<file path="src/rtl/iterative_alu.sv">
// Multi-cycle execute ALU: single-cycle logic/arith/compare, 1-bit-per-cycle shifter.
// Define ITERATIVE_ALU_BARREL_SHIFT_EN to replace the iterative shifter with a one-cycle barrel shifter.
module iterative_alu #(
    parameter int WIDTH = 32
) (
    input  logic             clk,
    input  logic             reset,
    input  logic             start,
    input  logic [3:0]       ALUControl,
    input  logic [WIDTH-1:0] SrcA,
    input  logic [WIDTH-1:0] SrcB,
    output logic             busy,
    output logic             done,
    output logic [WIDTH-1:0] ALUResult,
    output logic             Zero
);
    localparam int SHAMT_W = $clog2(WIDTH);

    typedef enum logic [1:0] {IDLE, SHIFT, DONE} state_t;
    state_t state, state_nxt;

    logic [SHAMT_W-1:0] shamt;
    logic [WIDTH-1:0]   alu_res;
    logic               lt_s, lt_u;

    assign shamt = SrcB[SHAMT_W-1:0];
    assign lt_s  = $signed(SrcA) < $signed(SrcB);
    assign lt_u  = SrcA < SrcB;
    assign busy  = (state != IDLE);
    assign done  = (state == DONE);

    always_comb begin
        alu_res = '0;
        case (ALUControl)
            4'b0000, 4'b1001: alu_res = SrcA + SrcB;
            4'b0001:          alu_res = SrcA - SrcB;
            4'b0010:          alu_res = SrcA & SrcB;
            4'b0011:          alu_res = SrcA | SrcB;
            4'b0110:          alu_res = SrcA ^ SrcB;
            4'b0101, 4'b1101: alu_res = {{(WIDTH-1){1'b0}}, lt_s};
            4'b1111:          alu_res = {{(WIDTH-1){1'b0}}, lt_u};
`ifdef ITERATIVE_ALU_BARREL_SHIFT_EN
            4'b0100:          alu_res = SrcA << shamt;
            4'b0111:          alu_res = SrcA >> shamt;
            4'b1000:          alu_res = WIDTH'($signed(SrcA) >>> shamt);
`endif
            default:          alu_res = '0;
        endcase
    end

`ifdef ITERATIVE_ALU_BARREL_SHIFT_EN
    always_comb begin
        state_nxt = state;
        case (state)
            IDLE:    if (start) state_nxt = DONE;
            default: state_nxt = IDLE;
        endcase
    end

    always_ff @(posedge clk or posedge reset) begin
        if (reset) begin
            ALUResult <= '0;
            Zero      <= 1'b1;
        end else if (state == IDLE && start) begin
            ALUResult <= alu_res;
            Zero      <= (alu_res == '0);
        end
    end
`else
    logic               is_shift;
    logic [WIDTH-1:0]   shreg, sh1;
    logic [SHAMT_W-1:0] cnt;
    logic [3:0]         op;

    assign is_shift = (ALUControl == 4'b0100) || (ALUControl == 4'b0111) || (ALUControl == 4'b1000);

    always_comb begin
        case (op)
            4'b0100: sh1 = {shreg[WIDTH-2:0], 1'b0};
            4'b0111: sh1 = {1'b0, shreg[WIDTH-1:1]};
            default: sh1 = {shreg[WIDTH-1], shreg[WIDTH-1:1]};
        endcase
    end

    always_comb begin
        state_nxt = state;
        case (state)
            IDLE:    if (start) state_nxt = (is_shift && shamt != '0) ? SHIFT : DONE;
            SHIFT:   if (cnt == SHAMT_W'(1)) state_nxt = DONE;
            default: state_nxt = IDLE;
        endcase
    end

    always_ff @(posedge clk or posedge reset) begin
        if (reset) begin
            ALUResult <= '0;
            Zero      <= 1'b1;
            shreg     <= '0;
            cnt       <= '0;
            op        <= '0;
        end else begin
            case (state)
                IDLE: if (start) begin
                    if (is_shift && shamt != '0) begin
                        shreg <= SrcA;
                        cnt   <= shamt;
                        op    <= ALUControl;
                    end else begin
                        // shift by zero passes SrcA through; alu_res is 0 for shift codes
                        ALUResult <= is_shift ? SrcA : alu_res;
                        Zero      <= is_shift ? (SrcA == '0) : (alu_res == '0);
                    end
                end
                SHIFT: begin
                    shreg <= sh1;
                    cnt   <= cnt - SHAMT_W'(1);
                    if (cnt == SHAMT_W'(1)) begin
                        ALUResult <= sh1;
                        Zero      <= (sh1 == '0);
                    end
                end
                default: ;
            endcase
        end
    end
`endif

    always_ff @(posedge clk or posedge reset) begin
        if (reset) state <= IDLE;
        else       state <= state_nxt;
    end
endmodule

</file>
<file path="config.mk">
export PLATFORM = ihp-sg13g2
export DESIGN_NAME = iterative_alu
export DESIGN_NICKNAME = d
export VERILOG_FILES = /design/src/rtl/iterative_alu.sv
export SDC_FILE = /design/constraint.sdc
export NUM_CORES = 1
export LEC_CHECK = 0
export BUFFER_PORTS_ARGS = -buffer_cell sg13g2_buf_2
export CELL_PAD_IN_SITES_DETAIL_PLACEMENT = 0
export CELL_PAD_IN_SITES_GLOBAL_PLACEMENT = 2
export CORE_MARGIN = 20
export CORE_UTILIZATION = 36
export DETAILED_ROUTE_END_ITERATION = 8
export PLACE_DENSITY_LB_ADDON = 0.3
export SETUP_SLACK_MARGIN = 0.5
export SLEW_MARGIN = 20
export SYNTH_ARGS = -nofsm -noshare
export SYNTH_HDL_FRONTEND = slang
export SYNTH_SLANG_ARGS = --single-unit
export TNS_END_PERCENT = 10
</file>
<file path="constraint.sdc">
create_clock -name clk -period 7.1 [get_ports clk]
set_clock_uncertainty 0.1 [all_clocks]
set_input_delay 1.065 -clock clk [delete_from_list [all_inputs] [get_ports clk]]
set_output_delay 1.065 -clock clk [all_outputs]
set_load 0.01 [all_outputs]
</file>
==> metrics.txt, run 1 <==
Die X 255 um; Critical Path Source Type input pin; prevailing post-synth register cell dfrbpq_1; first-pass GRT wire length 72.3 mm; RSZ-0062 raised after global routing false; Crit path arrival time 4.44 ns; Sum Neg Setup Slack 0 ns; ant diodes 0; top-area cell type share of the netlist area 22.4%; cell count after synthesis 1365; Post-Syn Area 0.0166 mm2; Die Y 255 um; post-route ant nets 0; fin crit share 61.4%; WL Metal2 23.8 mm; CTS clk-pin slew, worst paths 0.03 ns; DR WL/cell 32.4 um; die area 0.0648 mm2; overall routing resource usage 9.62%; I/O pin count 106; VDD IR-drop max 1.45 mV; # Post-CTS Setup Buffers 0; clk sink count 76; fin area 0.0177 mm2; Metal3 WL post-DR 23.0 mm; Worst-Margin Slew 0.651 ns; Tot Pwr 2.37 mW; share of layout cells above drive strength 1 9.91%; hold depth 2; Synth Register Bits 76; maxcap violations 0; CTS tree done; leakage 1780 nW; clk root buf buf_8; final hold violation count 0; Max Clock Freq 0.229 GHz; # setup viols final 0; std cell rows 56; HPWL Detailed 39.5 mm; sequential-to-total area share from yosys stat 22.4%; total core area 0.0453 mm2; dpl cell area 0.0169 mm2; Area growth syn-to-layout 6.71%; Yosys cell types 41; IO buf count 105; Clock Latency Late Sink 0.30 ns; Cell Pwr Density 134 mW/mm2; Residual DRC 0; GR Layer Usage Metal4 0.0736%; post-CTS sizing 0; critical path peak fanout 8; hold_buf cts 0; area leader, netlist dfrbpq_1; Crit path required time 7.18 ns; 1st-pass router iterations 4; largest net degree at the start of global routing 17; Mean Syn Cell Area 12.2 um2; fin. max-slew vios 0; Mapped Nets 1436; worst setup path category in2reg; vias per cell 6.80; min Tclk post-route 4.36 ns; Setup crit start SrcA[1]; Taps Inserted 0; Setup crit end kind flop; synth top area cells dfrbpq_1 22%, o21ai_1 9.4%, a21oi_1 7.2%, nand2_1 7.2%, a221oi_1 5.3%; Hold Crit Endpoint ALUResult[2]$_DFFE_PP0P_; synth warn 1; via count 10.1k; Fin Hold WS 0.186 ns; gp weighted congestion 0.514; Starting Density 36.6%; 1st-iter DRT viols 614; most frequent cell after synthesis o21ai_1; R2R cell count 15; initial antenna violation count 0; NumNets Final 1552; FILL cells 3063; number of global-route vias before repair 10.2k; H-Tree Depth 4; register-to-register path setup slack 4.08 ns; worst r2r dst Zero$_DFFE_PP1P_; grt ovf 0; Min-Delay Path Class reg2reg; failing checks max-fanout violations; wire length on Metal4 1.15 mm; max-fanout violation count 1; outcome finished with violations; reg-to-reg startpoint cnt[0]$_DFFE_PP0P_; Metal3 Use GR 16.6%; busiest grt layer Metal2; synth cell count leaders 172 x o21ai_1, 165 x nand2_1, 132 x a21oi_1; Longest Clk Path Bufs 2; cts bufs inserted 17; WL final 48.0 mm; max_slew headroom 74.0%; hold path start ALUResult[2]$_DFFE_PP0P_; Metal2 Use GR 22.3%
area by class of cell:
class | instances | area, um2 | area share, %
multi-input cells | 1090 | 11000 | 62.0
flip-flops and latches | 76 | 3720 | 21.0
repair buffers | 235 | 1900 | 10.7
clock buffers | 17 | 749 | 4.23
inverters | 61 | 334 | 1.89
clock inverters | 4 | 21.8 | 0.123
logic make-up (layout without fill, tap and decap cells):
group           Yosys count  count (layout)  synth area share (%)
simple gates            541             541                  28.3
compound gates          449             449                  28.1
buf+inv                 199             317                  11.4
flops                    76              76                  22.4
xor+xnor                 56              56                  4.90
mux                      44              44                  4.84
how the worst max path moves through the flow:
stage	to	cells after the start
6_report	Zero$_DFFE_PP1P_	17
5_1_grt	Zero$_DFFE_PP1P_	17
2_1_floorplan	Zero$_DFFE_PP1P_	18
3_3_place_gp	Zero$_DFFE_PP1P_	17
3_5_place_dp	Zero$_DFFE_PP1P_	17
4_1_cts	Zero$_DFFE_PP1P_	17
sequential cells by signal, summed over array words and instances, names as in the netlist:
| name | flops |
|---|---|
| ALUResult | 32 |
| Zero | 1 |
| op | 4 |
| shreg | 32 |
| state | 2 |
| cnt | 5 |
critical path, cell delays in order:
cell      delay (ns)
buf_2           0.07
buf_1           0.15
nand2_2         0.08
a21oi_2         0.10
a22oi_1         0.18
a221oi_1        0.22
o21ai_1         0.18
nand4_1         0.37
o21ai_1         0.52
a221oi_1        0.25
nor3_1          0.28
xnor2_1         0.14
a221oi_1        0.20
nand4_1         0.16
nor3_1          0.19
and4_1          0.22
a21oi_2         0.06
where the power goes:
group	total [mW]	internal [mW]	switching, mW
Sequential	0.970	0.865	0.105
Combinational	0.899	0.374	0.525
Clock	0.497	0.339	0.157
Total	2.37	1.58	0.787
metrics by stage:
stage          setup slack, ns  instances  util (%)
6_report                  2.74       1483      39.1
4_1_cts                   2.82       1483      39.1
3_5_place_dp              2.51       1462      37.4
5_1_grt                   2.34       1483      39.1
2_1_floorplan             3.65       1365         -
3_3_place_gp              2.63       1462      37.4
routing by layer:
layer   up-vias  part of all wire (%)
Metal5        -                 0.048
Metal4        2                   2.4
Metal3      210                    48
Metal2     4789                    50
Metal1     5077                     -
cells in the final DEF, fill, tap and decap left out, types with 12 or more instances in the layout:
cell        n
nor2_1     92
o21ai_1   172
buf_1     130
and3_1     12
nand2_1   165
inv_1      64
nand3_1    47
nand2b_1   55
buf_16     16
a221oi_1   60
nand4_1    15
a22oi_1    28
mux2_1     42
a21oi_1   132
dfrbpq_1   76
xor2_1     17
a21o_1     51
buf_2     105
nor3_1     31
xnor2_1    39
nor2b_1    28
and2_1     21
nor4_1     25
or2_1      16
Note: power is estimated with default switching activity, not from simulation.
==> inputs of run 2 (changes only) <==
--- a/config.mk
+++ b/config.mk
@@ -5,6 +5,7 @@
 export SDC_FILE = /design/constraint.sdc
 export NUM_CORES = 1
 export LEC_CHECK = 0
+export ABC_AREA = 1
 export BUFFER_PORTS_ARGS = -buffer_cell sg13g2_buf_2
 export CELL_PAD_IN_SITES_DETAIL_PLACEMENT = 0
 export CELL_PAD_IN_SITES_GLOBAL_PLACEMENT = 2
==> constraint.sdc (replaced) <==
create_clock -name clk -period 4.4 [get_ports clk]
set_clock_uncertainty 0.1 [all_clocks]
set_input_delay 0.66 -clock clk [delete_from_list [all_inputs] [get_ports clk]]
set_output_delay 0.66 -clock clk [all_outputs]
set_load 0.01 [all_outputs]
==> metrics.txt, run 2 <==
outcome finished with violations; failing checks max-fanout violations; first-pass GRT wire length 60.4 mm; Post-Syn Area 0.0145 mm2; 1st-pass router iterations 4; vias per cell 6.02; Area growth syn-to-layout 13.0%; clk root buf buf_8; Residual DRC 0; worst r2r dst Zero$_DFFE_PP1P_; VDD IR-drop max 7.31 mV; Synth Register Bits 76; via count 8929; final hold violation count 0; dpl cell area 0.0153 mm2; max_slew headroom 85.7%; R2R cell count 15; post-route ant nets 0; biggest registers after layout ALUResult (32), shreg (32), cnt (5); cell count after synthesis 1305; commonest non-fill, non-tap cells in the layout 242 x nand2_1, 193 x inv_1, 146 x o21ai_1; Taps Inserted 0; worst setup path category in2reg; synth cell count leaders 244 x nand2_1, 189 x inv_1, 146 x o21ai_1; Clock Latency Late Sink 0.30 ns; share of layout cells above drive strength 1 17.1%; sequential-to-total area share from yosys stat 25.6%; Max Clock Freq 0.261 GHz; critical path peak fanout 4; total core area 0.0394 mm2; Die Y 241 um; Tot Pwr 3.58 mW; Setup crit end kind flop; min Tclk post-route 3.83 ns; maxcap violations 0; Critical Path Source Type input pin; Cell Pwr Density 218 mW/mm2; initial antenna violation count 0; fin area 0.0164 mm2; Fin Hold WS 0.184 ns; prevailing post-synth register cell dfrbpq_1; Die X 241 um; overall routing resource usage 9.07%; commonest non-fill, non-tap cell in the layout nand2_1; Mapped Nets 1376; H-Tree Depth 4; grt ovf 0; clk sink count 76; Buf/Inv on CP 1; I/O pin count 106; hold_buf cts 0; # setup viols final 0; WL final 40.2 mm; Starting Density 36.8%; largest net degree at the start of global routing 17; FILL cells 2712; CP max stage cell xor2_1; number of global-route vias before repair 8880; ant diodes 0; HPWL Detailed 34.1 mm; synth warn 1; Top delay family on crit path simple AND/OR/NAND/NOR gates; die area 0.0580 mm2; gp weighted congestion 0.519; Min-Delay Path Class reg2reg; most frequent CP cell nand2_2; DR WL/cell 27.1 um; std cell rows 52; Longest Clk Path Bufs 2; CTS clk-pin slew, worst paths 0.03 ns; Worst-Margin Slew 0.359 ns; Yosys cell types 33; top-area cell type share of the netlist area 25.6%; Crit path arrival time 3.90 ns; leakage 1490 nW; Crit path required time 4.48 ns; CP endpoint Zero$_DFFE_PP1P_; reg-to-reg startpoint op[2]$_DFFE_PP0P_; crit-path max cell delay 0.16 ns; max-fanout violation count 1; Mean Syn Cell Area 11.1 um2; fin crit share 87.0%; area leader, netlist dfrbpq_1; register-to-register path setup slack 2.06 ns; synth top area cells dfrbpq_1 26%, nand2_1 12%, o21ai_1 9.1%, inv_1 7.1%, nand2_2 5.8%; NumNets Final 1553; fin. max-slew vios 0; Setup crit start SrcA[1]; CTS tree done; Sum Neg Setup Slack 0 ns; RSZ-0062 raised after global routing true; Critical Path Stages 42; most frequent cell after synthesis nand2_1; cts bufs inserted 17; 1st-iter DRT viols 452; IO buf count 105
-- run 2: cell count changes in the layout (fill, tap and decap cells not counted), moves of 24 or more --
cell,change
nor2_1,+24
a21oi_1,-51
a221oi_1,-43
mux2_1,-32
o21ai_1,-26
inv_1,+129
nand3_1,+36
nand2_2,+76
nand2_1,+77
a21o_1,-39
nand2b_1,-26
-- run 2: layer usage --
metal / part of all wire (%) / routed length, um / global-route usage [%]
Metal5: 0.17 / 67 / 0
Metal4: 2.2 / 904 / 0
Metal3: 49 / 19600 / 15.9
Metal2: 49 / 19600 / 20.8
-- run 2: stage by stage --
stage               setup WS (ns)  utilization (%)  std cells
finish                      0.574             41.6       1484
global route                0.285             41.6       1484
CTS                         0.566             40.8       1456
detailed placement          0.248             38.9       1435
global placement            0.231             38.9       1435
floorplan                   0.896                -       1305
-- run 2: what timing repair did --
action,CTS,global route
gates resized for setup,0,11
endpoints found under the setup margin,0,5
setup buffers,0,28
-- run 2: power by group --
part | internal [mW] | switching (mW)
clock network | 0.546 | 0.227
registers | 1.36 | 0.105
logic | 0.482 | 0.851
-- run 2: tightest hold or removal path, cell delays in order (launching register included) --
cell and delay, ns:
dfrbpq_1 0.17, nand2_1 0.04, o21ai_1 0.04
-- run 2: cells by family (layout without fill, tap and decap cells) --
logic type / after synthesis / after routing / synth area share [%]
AOI/OAI and AO/OA: 304 / 304 / 20.7
DFF: 76 / 76 / 25.6
buffers and inverters: 253 / 432 / 12.6
muxes: 10 / 10 / 1.25
and+or+nand+nor: 642 / 642 / 37.8
xor gates and xnor gates: 20 / 20 / 2.00
-- run 2: area by class of cell --
| cell class | count | area [um2] | area share (%) |
|---|---|---|---|
| Clock buffer | 17 | 749 | 4.57 |
| Inverter | 197 | 1090 | 6.67 |
| Sequential cell | 76 | 3720 | 22.7 |
| Multi-Input combinational cell | 976 | 9000 | 54.9 |
| Clock inverter | 4 | 21.8 | 0.133 |
| Timing Repair Buffer | 214 | 1820 | 11.1 |
-- run 2: how the worst min path moves through the flow --
stage	slack, ns	start	cells after the start	end
after floorplan	0.18	Zero$_DFFE_PP1P_	2	Zero$_DFFE_PP1P_
after global placement	0.18	ALUResult[1]$_DFFE_PP0P_	2	ALUResult[1]$_DFFE_PP0P_
after detailed placement	0.18	ALUResult[29]$_DFFE_PP0P_	2	ALUResult[29]$_DFFE_PP0P_
after CTS	0.19	ALUResult[14]$_DFFE_PP0P_	2	ALUResult[14]$_DFFE_PP0P_
after global routing	0.20	ALUResult[14]$_DFFE_PP0P_	2	ALUResult[14]$_DFFE_PP0P_
final	0.18	ALUResult[14]$_DFFE_PP0P_	2	ALUResult[14]$_DFFE_PP0P_
==> inputs of run 3 (changes only) <==
==> constraint.sdc (replaced) <==
create_clock -name clk -period 4.4 [get_ports clk]
set_clock_uncertainty 0.1 [all_clocks]
set_input_delay 0.88 -clock clk [delete_from_list [all_inputs] [get_ports clk]]
set_output_delay 0.88 -clock clk [all_outputs]
set_load 0.01 [all_outputs]
==> metrics.txt, run 3 (synthesis gave the netlist of run 2 again) <==
outcome finished with violations; failing checks max-fanout violations; Non-Filler Instances 1524; H-Tree Depth 4; Tot Pwr 3.59 mW; vias per cell 5.91; die area 0.0580 mm2; CP max stage cell nand3_1; Area growth syn-to-layout 15.1%; # setup viols final 0; number of global-route vias before repair 9218; fin crit share 89.9%; VDD IR-drop max 4.98 mV; clk root buf buf_8; max-fanout violation count 1; overall routing resource usage 9.21%; total core area 0.0394 mm2; gp weighted congestion 0.520; final hold violation count 0; HPWL Detailed 34.0 mm; min Tclk post-route 3.96 ns; WL final 40.3 mm; commonest non-fill, non-tap cells in the layout 243 x nand2_1, 192 x inv_1, 147 x buf_1; Crit path required time 4.48 ns; Cell Pwr Density 215 mW/mm2; Min-Delay Path Class reg2reg; Clock Latency Late Sink 0.29 ns; Critical Path Source Type input pin; commonest non-fill, non-tap cell in the layout nand2_1; initial antenna violation count 0; Worst-Margin Slew 0.346 ns; pre-CTS setup slack 0.0541 ns; biggest registers after layout ALUResult (32), shreg (32), cnt (5); NumNets Final 1593; leakage 1470 nW; Starting Density 36.8%; CTS clk-pin slew, worst paths 0.03 ns; CTS tree done; maxcap violations 0; Crit path arrival time 4.04 ns; first-pass GRT wire length 61.5 mm; crit-path max cell delay 0.19 ns; I/O pin count 106; hold_buf cts 0; Residual DRC 0; Die Y 241 um; 1st-iter DRT viols 452; IO buf count 105; via count 9010; fin. max-slew vios 0; worst setup path category in2reg; Die X 241 um; most frequent CP cell nand2_2; grt ovf 0; std cell rows 52; 1st-pass router iterations 5; RSZ-0062 raised after global routing true; Longest Clk Path Bufs 2; share of layout cells above drive strength 1 17.0%; cts bufs inserted 17; Taps Inserted 0; post-route ant nets 0; Max Clock Freq 0.253 GHz; final setup margin 0.445 ns; cell count after placement 1445; Setup crit end kind flop; critical path peak fanout 6; Sum Neg Setup Slack 0 ns; largest net degree at the start of global routing 17; clk sink count 76; DR WL/cell 26.4 um; Fin Hold WS 0.185 ns; ant diodes 0; max_slew headroom 86.2%
run 3: stage by stage:
step | utilization [%] | instance area [um2]
detailed placement | 39.1 | 15400
global route | 42.4 | 16700
finish | 42.4 | 16700
CTS | 42.0 | 16600
floorplan | - | 14500
global placement | 39.1 | 15400
run 3: what timing repair did:
action                     4_1_cts  5_1_grt
resized for setup                8        6
pin swaps                       16       11
setup buffers                   45       13
setup endpoints to repair        3        8
run 3: worst paths after layout:
| check | startpoint | end | slack (ns) | cells after the start |
|---|---|---|---|---|
| max in group asynchronous | reset | ALUResult[9]$_DFFE_PP0P_ | 2.41 | 6 |
| hold reg to reg | ALUResult[15]$_DFFE_PP0P_ | ALUResult[15]$_DFFE_PP0P_ | 0.18 | 2 |
| hold / removal | ALUResult[15]$_DFFE_PP0P_ | ALUResult[15]$_DFFE_PP0P_ | 0.18 | 2 |
| setup reg to reg | op[2]$_DFFE_PP0P_ | Zero$_DFFE_PP1P_ | 2.18 | 15 |
| min in group asynchronous | reset | ALUResult[30]$_DFFE_PP0P_ | 0.79 | 2 |
| setup / recovery | SrcB[3] | Zero$_DFFE_PP1P_ | 0.44 | 39 |
run 3: critical path: cells and delay by family:
kind	cells	cell delay (ns)
buffers and inverters	9	0.68
AOI/OAI and AO/OA	1	0.18
and+or+nand+nor	29	2.31
run 3: power breakdown:
| part | switching [mW] | internal (mW) |
|---|---|---|
| clock network | 0.233 | 0.546 |
| registers | 0.103 | 1.36 |
| logic | 0.850 | 0.491 |
run 3: cell type report:
| class | count | area (um2) |
|---|---|---|
| multi-input cells | 976 | 9010 |
| fillers | 2683 | 22700 |
| clock inverters | 4 | 21.8 |
| clock buffers | 17 | 749 |
| repair buffers | 254 | 2120 |
| inverters | 197 | 1100 |
| flip-flops and latches | 76 | 3720 |
run 3: metal layers:
metal   vias up  routed length (um)  track usage (%)
Metal1     4748                   -                -
Metal2     4110               19700             21.1
Metal3      152               19600             16.2
Metal4        0                 970           0.0300
Metal5        -                   0                0
